[src/rtl/control_unit.sv]
// control_unit: hardwired T-step sequencer for the mini-CPU datapath.
// Strobes, op and Run are registered from the next state, so each step's strobes are valid for that whole cycle.
`default_nettype none

module control_unit (
    input  logic        Clock,
    input  logic        clear,
    input  logic [31:0] ir,
    input  logic        branchCompare,
    output logic        PCout,
    output logic        PCin,
    output logic        IncPC,
    output logic        MARin,
    output logic        Read,
    output logic        Write,
    output logic        MDRin,
    output logic        MDRout,
    output logic        IRin,
    output logic        Yin,
    output logic        ZHighin,
    output logic        Zlowin,
    output logic        Zhighout,
    output logic        Zlowout,
    output logic        HIin,
    output logic        LOin,
    output logic        HIOut,
    output logic        LOout,
    output logic        Gra,
    output logic        Grb,
    output logic        Grc,
    output logic        Rin,
    output logic        Rout,
    output logic        BAOut,
    output logic        Cout,
    output logic        CONin,
    output logic        InPortout,
    output logic        OutPortin,
    output logic [4:0]  op,
    output logic        Run
);

    typedef enum logic [3:0] {
        S_RST, S_T0, S_T1, S_T2, S_T3, S_T4, S_T5, S_T6, S_T7, S_HALT
    } state_t;

    typedef struct packed {
        logic pc_out, pc_in, inc_pc, mar_in, read, write, mdr_in, mdr_out, ir_in;
        logic y_in, zhigh_in, zlow_in, zhigh_out, zlow_out, hi_in, lo_in, hi_out, lo_out;
        logic gra, grb, grc, r_in, r_out, ba_out, c_out, con_in, inport_out, outport_in;
    } strobes_t;

    localparam logic [4:0] OPC_LD   = 5'b00000;
    localparam logic [4:0] OPC_LDI  = 5'b00001;
    localparam logic [4:0] OPC_ST   = 5'b00010;
    localparam logic [4:0] OPC_ADD  = 5'b00011;
    localparam logic [4:0] OPC_AND  = 5'b00101;
    localparam logic [4:0] OPC_OR   = 5'b00110;
    localparam logic [4:0] OPC_ADDI = 5'b01011;
    localparam logic [4:0] OPC_ANDI = 5'b01100;
    localparam logic [4:0] OPC_ORI  = 5'b01101;
    localparam logic [4:0] OPC_MUL  = 5'b01110;
    localparam logic [4:0] OPC_DIV  = 5'b01111;
    localparam logic [4:0] OPC_BR   = 5'b10010;
    localparam logic [4:0] OPC_IN   = 5'b10101;
    localparam logic [4:0] OPC_OUT  = 5'b10110;
    localparam logic [4:0] OPC_MFHI = 5'b10111;
    localparam logic [4:0] OPC_MFLO = 5'b11000;
    localparam logic [4:0] OPC_HALT = 5'b11010;

    state_t     state_q, state_d;
    logic [4:0] opcode_q, opcode_d;
    strobes_t   strobes_q, strobes_d;
    logic [4:0] op_q, op_d;
    logic       run_q, run_d;

    logic       is_reg, is_imm, is_ldi, is_mem, is_muldiv, is_br;
    logic [4:0] imm_op;
    logic       unused_ir_bits;

    assign unused_ir_bits = ^ir[26:0];

    // Instruction class decode; opcode_d already carries ir's opcode on the edge into T3.
    assign is_reg    = (opcode_d >= 5'b00011) && (opcode_d <= 5'b01010);
    assign is_imm    = (opcode_d == OPC_ADDI) || (opcode_d == OPC_ANDI) || (opcode_d == OPC_ORI);
    assign is_ldi    = (opcode_d == OPC_LDI);
    assign is_mem    = (opcode_d == OPC_LD) || (opcode_d == OPC_ST);
    assign is_muldiv = (opcode_d == OPC_MUL) || (opcode_d == OPC_DIV);
    assign is_br     = (opcode_d == OPC_BR);
    assign imm_op    = (opcode_d == OPC_ADDI) ? OPC_ADD :
                       (opcode_d == OPC_ANDI) ? OPC_AND : OPC_OR;

    always_comb begin
        state_d  = state_q;
        opcode_d = opcode_q;
        case (state_q)
            S_RST: state_d = S_T0;
            S_T0:  state_d = S_T1;
            S_T1:  state_d = S_T2;
            S_T2: begin
                state_d  = S_T3;
                opcode_d = ir[31:27];
            end
            S_T3: begin
                if (opcode_q == OPC_HALT)
                    state_d = S_HALT;
                else if (is_reg || is_imm || is_ldi || is_mem || is_muldiv || is_br)
                    state_d = S_T4;
                else
                    state_d = S_T0;
            end
            S_T4:   state_d = S_T5;
            S_T5:   state_d = (is_mem || is_muldiv || is_br) ? S_T6 : S_T0;
            S_T6:   state_d = is_mem ? S_T7 : S_T0;
            S_T7:   state_d = S_T0;
            S_HALT: state_d = S_HALT;
            default: state_d = S_RST;
        endcase
    end

    always_comb begin
        strobes_d = '0;
        op_d      = 5'b00000;
        run_d     = (state_d != S_HALT);
        case (state_d)
            S_T0: begin
                strobes_d.pc_out   = 1'b1;
                strobes_d.mar_in   = 1'b1;
                strobes_d.inc_pc   = 1'b1;
                strobes_d.zhigh_in = 1'b1;
                strobes_d.zlow_in  = 1'b1;
            end
            S_T1: begin
                strobes_d.zlow_out = 1'b1;
                strobes_d.pc_in    = 1'b1;
                strobes_d.read     = 1'b1;
                strobes_d.mdr_in   = 1'b1;
            end
            S_T2: begin
                strobes_d.mdr_out = 1'b1;
                strobes_d.ir_in   = 1'b1;
            end
            S_T3: begin
                if (is_reg || is_imm) begin
                    strobes_d.grb = 1'b1; strobes_d.r_out = 1'b1; strobes_d.y_in = 1'b1;
                end else if (is_ldi || is_mem) begin
                    strobes_d.grb = 1'b1; strobes_d.ba_out = 1'b1; strobes_d.y_in = 1'b1;
                end else if (is_muldiv) begin
                    strobes_d.gra = 1'b1; strobes_d.r_out = 1'b1; strobes_d.y_in = 1'b1;
                end else if (is_br) begin
                    strobes_d.gra = 1'b1; strobes_d.r_out = 1'b1; strobes_d.con_in = 1'b1;
                end else if (opcode_d == OPC_MFHI) begin
                    strobes_d.hi_out = 1'b1; strobes_d.gra = 1'b1; strobes_d.r_in = 1'b1;
                end else if (opcode_d == OPC_MFLO) begin
                    strobes_d.lo_out = 1'b1; strobes_d.gra = 1'b1; strobes_d.r_in = 1'b1;
                end else if (opcode_d == OPC_IN) begin
                    strobes_d.inport_out = 1'b1; strobes_d.gra = 1'b1; strobes_d.r_in = 1'b1;
                end else if (opcode_d == OPC_OUT) begin
                    strobes_d.gra = 1'b1; strobes_d.r_out = 1'b1; strobes_d.outport_in = 1'b1;
                end
            end
            S_T4: begin
                if (is_br) begin
                    strobes_d.pc_out = 1'b1; strobes_d.y_in = 1'b1;
                end else begin
                    strobes_d.zhigh_in = 1'b1;
                    strobes_d.zlow_in  = 1'b1;
                    if (is_reg) begin
                        strobes_d.grc = 1'b1; strobes_d.r_out = 1'b1; op_d = opcode_d;
                    end else if (is_imm) begin
                        strobes_d.c_out = 1'b1; op_d = imm_op;
                    end else if (is_muldiv) begin
                        strobes_d.grb = 1'b1; strobes_d.r_out = 1'b1; op_d = opcode_d;
                    end else begin
                        strobes_d.c_out = 1'b1; op_d = OPC_ADD;
                    end
                end
            end
            S_T5: begin
                if (is_br) begin
                    strobes_d.c_out = 1'b1; strobes_d.zhigh_in = 1'b1;
                    strobes_d.zlow_in = 1'b1; op_d = OPC_ADD;
                end else begin
                    strobes_d.zlow_out = 1'b1;
                    if (is_mem)         strobes_d.mar_in = 1'b1;
                    else if (is_muldiv) strobes_d.lo_in  = 1'b1;
                    else begin
                        strobes_d.gra = 1'b1; strobes_d.r_in = 1'b1;
                    end
                end
            end
            S_T6: begin
                if (opcode_d == OPC_LD) begin
                    strobes_d.read = 1'b1; strobes_d.mdr_in = 1'b1;
                end else if (opcode_d == OPC_ST) begin
                    strobes_d.gra = 1'b1; strobes_d.r_out = 1'b1; strobes_d.mdr_in = 1'b1;
                end else if (is_muldiv) begin
                    strobes_d.zhigh_out = 1'b1; strobes_d.hi_in = 1'b1;
                end else if (is_br && branchCompare) begin
                    // CON result is taken on the edge that enters T6.
                    strobes_d.zlow_out = 1'b1; strobes_d.pc_in = 1'b1;
                end
            end
            S_T7: begin
                if (opcode_d == OPC_LD) begin
                    strobes_d.mdr_out = 1'b1; strobes_d.gra = 1'b1; strobes_d.r_in = 1'b1;
                end else begin
                    strobes_d.write = 1'b1;
                end
            end
            default: ;
        endcase
    end

    always_ff @(posedge Clock or negedge clear) begin
        if (!clear) begin
            state_q   <= S_RST;
            opcode_q  <= 5'b00000;
            strobes_q <= '0;
            op_q      <= 5'b00000;
            run_q     <= 1'b1;
        end else begin
            state_q   <= state_d;
            opcode_q  <= opcode_d;
            strobes_q <= strobes_d;
            op_q      <= op_d;
            run_q     <= run_d;
        end
    end

    assign {PCout, PCin, IncPC, MARin, Read, Write, MDRin, MDRout, IRin,
            Yin, ZHighin, Zlowin, Zhighout, Zlowout, HIin, LOin, HIOut, LOout,
            Gra, Grb, Grc, Rin, Rout, BAOut, Cout, CONin, InPortout, OutPortin} = strobes_q;
    assign op  = op_q;
    assign Run = run_q;

endmodule

`default_nettype wire
[config.mk]
export PLATFORM = ihp-sg13g2
export DESIGN_NAME = control_unit
export DESIGN_NICKNAME = d
export VERILOG_FILES = /design/src/rtl/control_unit.sv
export SDC_FILE = /design/constraint.sdc
export NUM_CORES = 1
export LEC_CHECK = 0
export BUFFER_PORTS_ARGS = -buffer_cell sg13g2_buf_4
export CAP_MARGIN = 0
export CORE_ASPECT_RATIO = 1.2
export CORE_UTILIZATION = 30
export DETAILED_ROUTE_END_ITERATION = 12
export PLACE_DENSITY = 0.62
export SLEW_MARGIN = 10
export SYNTH_ARGS = -nofsm -noshare
export SYNTH_HDL_FRONTEND = slang
export SYNTH_SLANG_ARGS = --single-unit
[constraint.sdc]
create_clock -name Clock -period 1.2 [get_ports Clock]
set_input_delay 0.06 -clock Clock [delete_from_list [all_inputs] [get_ports Clock]]
set_output_delay 0.06 -clock Clock [all_outputs]
set_load 0.03 [all_outputs]
==> results of run 1 <==
-- worst min-delay path by stage --
stage                       from                   to  slack (ns)  depth (start not counted)
final                     ir[30]      LOout$_DFF_PN0_        0.03                          3
after floorplan           ir[28]      LOout$_DFF_PN0_        0.12                          1
after global routing      ir[30]      LOout$_DFF_PN0_        0.02                          3
after detailed placement  ir[30]  InPortout$_DFF_PN0_        0.23                          2
after global placement    ir[30]      HIOut$_DFF_PN0_        0.23                          2
after CTS                 ir[30]      LOout$_DFF_PN0_        0.02                          3
-- power by group --
group	internal (mW)	switching, mW	total (mW)
logic	1.19	1.33	2.52
registers	2.29	0.128	2.42
clock network	0.274	0.280	0.554
-- synthesized netlist by cell type, types with 2 or more instances --
master and number:
sg13g2_nor2b_1 4, sg13g2_a21o_1 3, sg13g2_and2_1 11, sg13g2_a21oi_1 15, sg13g2_buf_4 2, sg13g2_xnor2_1 2
sg13g2_nor2_1 12, sg13g2_nor4_1 8, sg13g2_or2_1 4, sg13g2_o21ai_1 20, sg13g2_nand2b_1 4, sg13g2_buf_1 5
sg13g2_nand3_1 15, sg13g2_nor3_1 6, sg13g2_mux2_1 4, sg13g2_nand2_1 20, sg13g2_inv_1 14, sg13g2_a221oi_1 2
sg13g2_buf_8 2, sg13g2_a22oi_1 3, sg13g2_or3_1 3, sg13g2_nand3b_1 6, sg13g2_nand4_1 7, sg13g2_dfrbpq_1 40
-- critical path, delay by kind of cell, from the launching register on --
kind            cells  cell delay, ns
compound gates      4            0.42
buf+inv             3            0.24
flops               1            0.18
simple gates        2            0.29
-- metal layers --
layer | vias up | wire length, um | global-route usage
Metal5 | - | 35 | 0
Metal1 | 1067 | - | -
Metal4 | 4 | 371 | 0
Metal3 | 77 | 3060 | 0.0728
Metal2 | 883 | 4370 | 0.141
-- repair_timing --
item,4_1_cts,5_1_grt
hold endpoints to repair,4,0
setup endpoints to repair,16,21
hold buffers,3,0
gates resized for setup,16,24
pin swaps,13,19
setup buffers,6,12
-- layout make-up --
cell class	count	area (um2)
Fill cell	733	6600
Sequential cell	40	1960
Multi-Input combinational cell	153	1550
Timing Repair Buffer	138	1420
Clock buffer	9	131
Inverter	15	87.1
Tie cell	1	7.26
-- stage by stage --
step | hold slack [ns] | utilization
2_1_floorplan | 0.121 | -
3_3_place_gp | 0.228 | 0.399
3_5_place_dp | 0.230 | 0.399
4_1_cts | 0.0244 | 0.422
5_1_grt | 0.0185 | 0.438
6_report | 0.0343 | 0.438
-- kinds of logic after synthesis --
| group | Yosys count |
|---|---|
| mux | 4 |
| flops | 40 |
| xor+xnor | 2 |
| other cells | 1 |
| buf+inv | 25 |
| simple gates | 104 |
| compound gates | 43 |
==> flow_metrics.env, run 1 <==
export IMPL_remaining_global_route_overflow=0
export IMPL_most_common_library_cell_in_the_layout_ignoring_fill_and_taps="sg13g2_buf_1"
export IMPL_path_max_fanout=8
export IMPL_drt_pass_1_iters=4
export IMPL_synth_cell_area_um2=3650
export IMPL_finish_net_count=393
export IMPL_timing_rr_start="state_q[2]$_DFF_PN0_"
export IMPL_clk_pin_slew_worst_paths_ns=0.04
export IMPL_initial_antenna_violation_count=0
export IMPL_max_clock_freq_mhz=788
export IMPL_worstRegToRegCells=9
export IMPL_layout_worst_path_cycle_share=1.06
export IMPL_max_cap_viols=0
export IMPL_clk_root_buffer_cell="sg13g2_buf_4"
export IMPL_postSynth_topFlopCell="sg13g2_dfrbpq_1"
export IMPL_initialDrtViolationCount=116
export IMPL_layout_cells_non_filler=356
export IMPL_post_place_ws_ns=-0.0785
export IMPL_floorplan_die_area_um2=21100
export IMPL_clkLatencyLatePin_ns=0.23
export IMPL_most_common_layout_cells="sg13g2_buf_1 (76), sg13g2_buf_4 (53), sg13g2_dfrbpq_1 (38)"
export IMPL_timing_critical_path_to_type="flop"
export IMPL_netlist_cell_type_count=31
export IMPL_timing_rr_end="op[0]$_DFF_PN0_"
export IMPL_dpl_cell_count=326
export IMPL_postPlaceCellArea_um2=4680
export IMPL_n_antenna_cell=0
export IMPL_tapCellCount=0
export IMPL_tightestPinTransition_ns=0.264
export IMPL_grt_usage=0.0515
export IMPL_critical_path_slowest_cell="sg13g2_dfrbpq_1"
export IMPL_synth_xor_area_share=0.00795
export IMPL_area_delta_synth_final_pct=41.2
export IMPL_dp_hpwl_um=5910
export IMPL_leakage_nw=441
export IMPL_final_worst_setup_slack_ns=-0.0695
export IMPL_cp_data_required_time_ns=1.31
export IMPL_core_area_um2=11800
export IMPL_numPortBuffers=40
export IMPL_fanout_violations=0
export IMPL_crit_path_start="state_q[2]$_DFF_PN0_"
export IMPL_drive_above_1_share=0.264
export IMPL_post_synth_top_area_fraction=0.537
export IMPL_final_report_hold_violation_count=0
export IMPL_grt_start_max_net_pins=9
export IMPL_failed_checks="negative setup slack"
export IMPL_skew_ns=0.00740
export IMPL_vias_per_cell=5.71
export IMPL_max_stage_delay_ns=0.18
export IMPL_routedWlPerCell_um=22.0
export IMPL_synth_seq_area_share=0.537
export IMPL_power_ir_vdd_worst_mv=9.74
export IMPL_chipHeight_um=156
export IMPL_synth_comb_area_leader="simple AND/OR/NAND/NOR gates"
export IMPL_synth_warning_count=1
export IMPL_number_of_slew_limit_violations_in_the_final_report=0
export IMPL_finalWorstPathRequiredPeriod_ns=1.27
export IMPL_timing_critical_path_to="op[0]$_DFF_PN0_"
export IMPL_rsz0062_at_grt="true"
export IMPL_routed_via_count=2031
export IMPL_yosys_mux_area_fraction=0.0199
export IMPL_die_extent_in_x_um=136
export IMPL_worst_setup_path_type="reg -> reg"
export IMPL_syn_avg_cell_area_um2=16.7
export IMPL_crit_path_cell_trace="or2_2, o21ai_1, buf_1, and2_2, inv_2, buf_4, a221oi_1, a21o_1, a21oi_1"
export IMPL_register_with_the_highest_flop_count="opcode_q"
export IMPL_post_synth_inst_count=219
export IMPL_grt_pass1_wl_um=12100
export IMPL_globalplace_congestion=0.467
export IMPL_pwr_density_cell_nw_per_um2=1070
export IMPL_timing_reg2reg_setup_slack_ns=-0.07
export IMPL_slew_headroom=0.895
export IMPL_outcome="finished with violations"
export IMPL_summed_area_of_non_filler_cells_in_the_final_layout_um2=5150
export IMPL_largest_register_ff_count=5
export IMPL_critical_path_data_arrival_time_ns=1.38
export IMPL_critPathLaunchType="flop"
export IMPL_setup_tns_ns=-0.582
export IMPL_postSynthNetCount=254
export IMPL_htreeDepth=3
export IMPL_clock_tree_from_tritoncts="done"
export IMPL_remaining_drc_errors=0
export IMPL_clock_tree_buffer_depth=2
export IMPL_yosysTopAreaCell="sg13g2_dfrbpq_1"
export IMPL_numCtsBuffers=9
export IMPL_post_layout_total_power_mw=5.49
export IMPL_floorplan_initialDensity=0.311
export IMPL_tritoncts_num_sinks=40
export IMPL_detail_route_wirelength_um=7840
export IMPL_ant_nets=0
export IMPL_number_of_storage_elements_in_the_synthesis_netlist=40
export IMPL_holdCritPathClass="in -> reg"
export IMPL_boundary_pins=69
export IMPL_yosys_top_cells_area="sg13g2_dfrbpq_1 (54%), sg13g2_o21ai_1 (5.0%), sg13g2_nand2_1 (4.0%)"
export IMPL_number_of_global_route_vias_before_repair=1973
export IMPL_floorplan_rows=31
export IMPL_synth_compound_area_frac=0.114
export IMPL_synth_simple_area_share=0.263
export IMPL_timing_final_setup_violations=13
Power figures use the tool's default switching activity.
==> run 2: changes to the inputs <==
- ABC_AREA: default -> 0
- SETUP_SLACK_MARGIN: default -> 0.05
- SKIP_CTS_REPAIR_TIMING: default -> 1
==> run 2 against run 1 <==
  * The run still ends with negative setup slack unresolved
  * Combinational power rose by 4%
  * Utilization rose by 1.1 points
  * First-iteration DRC count increased by 25%
  * Maximum frequency is 1.9% lower
  * Highest routed layer is now Metal4
  * Design area up 2.5%
  * Register-to-register slack lost 0.02 ns
  * Die area stayed put
  * Total power up 3.1%
  * Largest cell class unchanged
  * Global-route usage up 0.22 points
  * Sequential cell count did not move
  * Clock power is 17% higher
  * Critical path type unchanged
==> flow_metrics.env, run 2 (same netlist as run 1, synthesis figures left out) <==
export IMPL_failed_checks="negative setup slack"
export IMPL_numCtsBuffers=9
export IMPL_worst_setup_path_type="reg -> reg"
export IMPL_crit_path_start="state_q[2]$_DFF_PN0_"
export IMPL_postPlaceCellArea_um2=4750
export IMPL_dp_hpwl_um=6180
export IMPL_globalplace_congestion=0.474
export IMPL_drive_above_1_share=0.292
export IMPL_routed_via_count=2019
export IMPL_tapCellCount=0
export IMPL_timing_reg2reg_setup_slack_ns=-0.09
export IMPL_ant_nets=0
export IMPL_finalWorstPathRequiredPeriod_ns=1.29
export IMPL_vias_per_cell=5.67
export IMPL_most_common_layout_cells="sg13g2_buf_1 (74), sg13g2_buf_4 (54), sg13g2_dfrbpq_1 (39)"
export IMPL_drt_pass_1_iters=4
export IMPL_timing_final_setup_violations=14
export IMPL_max_cap_viols=0
export IMPL_htreeDepth=3
export IMPL_timing_critical_path_to_type="flop"
export IMPL_remaining_global_route_overflow=0
export IMPL_rsz0062_at_grt="true"
export IMPL_detail_route_wirelength_um=8070
export IMPL_initialDrtViolationCount=145
export IMPL_final_worst_setup_slack_ns=-0.0936
export IMPL_most_common_library_cell_in_the_layout_ignoring_fill_and_taps="sg13g2_buf_1"
export IMPL_clock_tree_from_tritoncts="done"
export IMPL_core_area_um2=11800
export IMPL_max_clock_freq_mhz=773
export IMPL_n_antenna_cell=0
export IMPL_timing_rr_start="state_q[2]$_DFF_PN0_"
export IMPL_crit_path_cell_trace="or2_2, buf_1, o21ai_1, and2_2, inv_4, buf_16, a221oi_1, a21o_1, a21oi_2"
export IMPL_routedWlPerCell_um=22.7
export IMPL_path_max_fanout=8
export IMPL_die_extent_in_x_um=136
export IMPL_area_delta_synth_final_pct=44.7
export IMPL_min_from="ir[28]"
export IMPL_critical_path_slowest_cell="sg13g2_dfrbpq_1"
export IMPL_clock_tree_buffer_depth=2
export IMPL_cp_data_required_time_ns=1.31
export IMPL_floorplan_die_area_um2=21100
export IMPL_boundary_pins=69
export IMPL_grt_usage=0.0537
export IMPL_clk_root_buffer_cell="sg13g2_buf_4"
export IMPL_chipHeight_um=156
export IMPL_holdCritPathClass="in -> reg"
export IMPL_remaining_drc_errors=0
export IMPL_floorplan_initialDensity=0.311
export IMPL_number_of_slew_limit_violations_in_the_final_report=0
export IMPL_timing_rr_end="op[0]$_DFF_PN0_"
export IMPL_tritoncts_num_sinks=40
export IMPL_clkLatencyLatePin_ns=0.23
export IMPL_max_stage_delay_ns=0.18
export IMPL_setup_tns_ns=-0.661
export IMPL_finish_net_count=386
export IMPL_fanout_violations=0
export IMPL_outcome="finished with violations"
export IMPL_leakage_nw=431
export IMPL_worstRegToRegCells=9
export IMPL_power_ir_vdd_worst_mv=6.96
export IMPL_timing_critical_path_to="op[0]$_DFF_PN0_"
export IMPL_summed_area_of_non_filler_cells_in_the_final_layout_um2=5280
export IMPL_pwr_density_cell_nw_per_um2=1070
export IMPL_floorplan_rows=31
export IMPL_clk_pin_slew_worst_paths_ns=0.05
export IMPL_post_place_ws_ns=-0.0562
export IMPL_critical_path_data_arrival_time_ns=1.41
export IMPL_layout_worst_path_cycle_share=1.08
export IMPL_largest_register_ff_count=5
export IMPL_grt_start_max_net_pins=9
export IMPL_skew_ns=0.00871
export IMPL_final_core_utilization=0.449
export IMPL_numPortBuffers=40
export IMPL_grt_pass1_wl_um=12500
export IMPL_critPathLaunchType="flop"
export IMPL_register_with_the_highest_flop_count="opcode_q"
export IMPL_slew_headroom=0.913
export IMPL_hold_slack_ns=0.0332
export IMPL_number_of_global_route_vias_before_repair=1952
export IMPL_initial_antenna_violation_count=0
export IMPL_final_report_hold_violation_count=0
export IMPL_tightestPinTransition_ns=0.219
-- run 2: per-layer routing --
layer   up-vias  GRT usage  wire (um)
Metal5        -          0          0
Metal4        0          0        147
Metal3       38     0.0739       3230
Metal2      919      0.149       4700
Metal1     1062          -          -
-- run 2: through the flow --
stage          power [mW]  instances
4_1_cts              5.29        345
6_report             5.66        356
3_3_place_gp         4.61        329
3_5_place_dp         4.63        329
2_1_floorplan        3.68        219
5_1_grt              6.00        356
-- run 2: power by group --
| part | internal [mW] | switching, mW |
|---|---|---|
| logic | 1.22 | 1.39 |
| registers | 2.29 | 0.113 |
| clock network | 0.340 | 0.306 |
| total | 3.85 | 1.81 |
-- run 2: worst max-delay path: cells and delay by family (launching register included) --
kind / cells / cell delay, ns
flip-flops: 1 / 0.18
AND/OR/NAND/NOR: 2 / 0.35
AO/OA/AOI/OAI: 4 / 0.43
buffers and inverters: 3 / 0.21
-- run 2: final cells by class --
class | count | area [um2]
flip-flops and latches | 40 | 1960
inverters | 15 | 90.7
tie cells | 1 | 7.26
clock buffers | 16 | 181
multi-input cells | 153 | 1610
fillers | 744 | 6470
repair buffers | 131 | 1430
-- run 2: worst min path at each step --
stage / slack (ns) / endpoint / depth (start not counted)
global route: 0.01 / IncPC$_DFF_PN0_ / 1
finish: 0.03 / HIOut$_DFF_PN0_ / 3
detailed placement: 0.22 / HIOut$_DFF_PN0_ / 2
global placement: 0.22 / HIOut$_DFF_PN0_ / 2
CTS: -0.03 / HIOut$_DFF_PN0_ / 2
floorplan: 0.12 / LOout$_DFF_PN0_ / 1
==> run 3: changes to the inputs <==
- CTS_BUF_LIST: default -> sg13g2_buf_8
- MAX_ROUTING_LAYER: default -> Metal4
==> run 3 against run 2 <==
  * The run still ends with negative setup slack unresolved
  * Clock power up 42%
  * Critical path depth down 1
  * Maximum frequency up 0.60%
  * Critical endpoint is now PCout$_DFF_PN0_
  * Highest routed layer unchanged
==> flow_metrics.env, run 3 (same netlist as run 1, synthesis figures left out) <==
export IMPL_summed_area_of_non_filler_cells_in_the_final_layout_um2=5330
export IMPL_holdCritPathClass="in -> reg"
export IMPL_layout_cells_non_filler=355
export IMPL_min_from="ir[30]"
export IMPL_hold_slack_ns=0.0480
export IMPL_htreeDepth=3
export IMPL_initialDrtViolationCount=149
export IMPL_drt_pass_1_iters=4
export IMPL_floorplan_die_area_um2=21100
export IMPL_failed_checks="negative setup slack"
export IMPL_dpl_cell_count=329
export IMPL_dp_hpwl_um=6180
export IMPL_critical_path_data_arrival_time_ns=1.32
export IMPL_finalWorstPathRequiredPeriod_ns=1.29
export IMPL_max_cap_viols=0
export IMPL_setup_tns_ns=-0.788
export IMPL_numCtsBuffers=9
export IMPL_grt_pass1_wl_um=12600
export IMPL_crit_path_cell_trace="or2_2, buf_1, o21ai_1, a21oi_2, o21ai_1, nand4_1, buf_2, o21ai_1"
export IMPL_remaining_drc_errors=0
export IMPL_slew_headroom=0.912
export IMPL_detail_route_wirelength_um=8020
export IMPL_leakage_nw=433
export IMPL_max_stage_delay_ns=0.18
export IMPL_drive_above_1_share=0.293
export IMPL_vias_per_cell=5.70
export IMPL_post_place_ws_ns=-0.0562
export IMPL_tritoncts_num_sinks=40
export IMPL_grt_start_max_net_pins=9
export IMPL_p_sw_frac=0.310
export IMPL_die_extent_in_x_um=136
export IMPL_power_ir_vdd_worst_mv=7.58
export IMPL_chipHeight_um=156
export IMPL_final_core_utilization=0.453
export IMPL_final_worst_setup_slack_ns=-0.0859
export IMPL_floorplan_rows=31
export IMPL_globalplace_congestion=0.584
export IMPL_max_clock_freq_mhz=778
export IMPL_most_common_library_cell_in_the_layout_ignoring_fill_and_taps="sg13g2_buf_1"
export IMPL_numPortBuffers=40
export IMPL_timing_reg2reg_setup_slack_ns=-0.09
export IMPL_pwr_density_cell_nw_per_um2=1120
export IMPL_seq_power_share=0.404
export IMPL_routedWlPerCell_um=22.6
export IMPL_ant_nets=0
export IMPL_clk_pin_slew_worst_paths_ns=0.03
export IMPL_most_common_layout_cells="sg13g2_buf_1 (68), sg13g2_buf_4 (46), sg13g2_dfrbpq_1 (39)"
export IMPL_clk_root_buffer_cell="sg13g2_buf_8"
export IMPL_outcome="finished with violations"
export IMPL_finish_net_count=385
export IMPL_crit_path_start="state_q[3]$_DFF_PN0_"
export IMPL_path_max_fanout=4
export IMPL_remaining_global_route_overflow=0
export IMPL_clock_power_share=0.154
export IMPL_tapCellCount=0
export IMPL_initial_antenna_violation_count=0
export IMPL_grt_usage=0.0742
export IMPL_timing_rr_start="state_q[3]$_DFF_PN0_"
export IMPL_routed_via_count=2022
export IMPL_cp_data_required_time_ns=1.24
export IMPL_timing_critical_path_to_type="flop"
export IMPL_skew_ns=0.00382
export IMPL_clock_tree_buffer_depth=2
export IMPL_switchingPower_mw=1.85
export IMPL_postPlaceCellArea_um2=4750
export IMPL_register_with_the_highest_flop_count="opcode_q"
export IMPL_timing_final_setup_violations=16
export IMPL_n_antenna_cell=0
export IMPL_layout_worst_path_cycle_share=1.07
export IMPL_internal_power_mw=4.11
export IMPL_critical_path_top_cell_by_count="sg13g2_o21ai_1"
export IMPL_critical_path_slowest_cell="sg13g2_or2_2"
export IMPL_number_of_slew_limit_violations_in_the_final_report=0
export IMPL_floorplan_initialDensity=0.311
export IMPL_tightestPinTransition_ns=0.220
export IMPL_clock_tree_from_tritoncts="done"
export IMPL_worst_setup_path_type="reg -> reg"
export IMPL_area_delta_synth_final_pct=45.9
export IMPL_final_report_hold_violation_count=0
export IMPL_largest_register_ff_count=5
export IMPL_pwr_share_comb=0.442
export IMPL_rsz0062_at_grt="true"
export IMPL_core_area_um2=11800
export IMPL_number_of_global_route_vias_before_repair=1964
export IMPL_boundary_pins=69
export IMPL_clkLatencyLatePin_ns=0.17
export IMPL_critPathLaunchType="flop"
export IMPL_fanout_violations=0
export IMPL_post_layout_total_power_mw=5.96
[run 3: worst max-delay path: cells and delay by family, from the launching register on]
| kind | cells | cell delay [ns] |
|---|---|---|
| AND/OR/NAND/NOR | 2 | 0.32 |
| flip-flops | 1 | 0.17 |
| buffers and inverters | 2 | 0.22 |
| AO/OA/AOI/OAI | 4 | 0.45 |
[run 3: cell type report]
class,instances,area [um2]
inverter,15,92.5
fill,730,6430
sequential,40,1960
clock inverter,7,38.1
timing repair buffer,130,1420
multi-input combinational,153,1600
clock buffer,9,212
tie,1,7.26
[run 3: routing by layer]
metal / up-vias / wire, um / part of all wire / GRT usage
Metal3: 61 / 3190 / 0.40 / 0.0761
Metal2: 900 / 4500 / 0.56 / 0.146
Metal5: - / 0 / 0 / -
Metal1: 1061 / - / - / -
Metal4: 0 / 335 / 0.042 / 0
[run 3: power by group through the flow]
stage / Sequential (mW) / Clock (mW) / Combinational, mW
after floorplan: 2.61 / 0 / 1.06
after global placement: 2.42 / 0 / 2.19
after detailed placement: 2.42 / 0 / 2.21
after CTS: 2.41 / 0.949 / 2.22
after global routing: 2.43 / 1.00 / 2.89
final: 2.41 / 0.918 / 2.63
[run 3: worst paths after layout]
check | end | depth (start not counted)
max reg2reg | PCout$_DFF_PN0_ | 8
max | PCout$_DFF_PN0_ | 8
min | OutPortin$_DFF_PN0_ | 2
min in group asynchronous | Rout$_DFF_PN0_ | 1
max in group asynchronous | op[0]$_DFF_PN0_ | 3
min reg2reg | Run$_DFF_PN1_ | 2
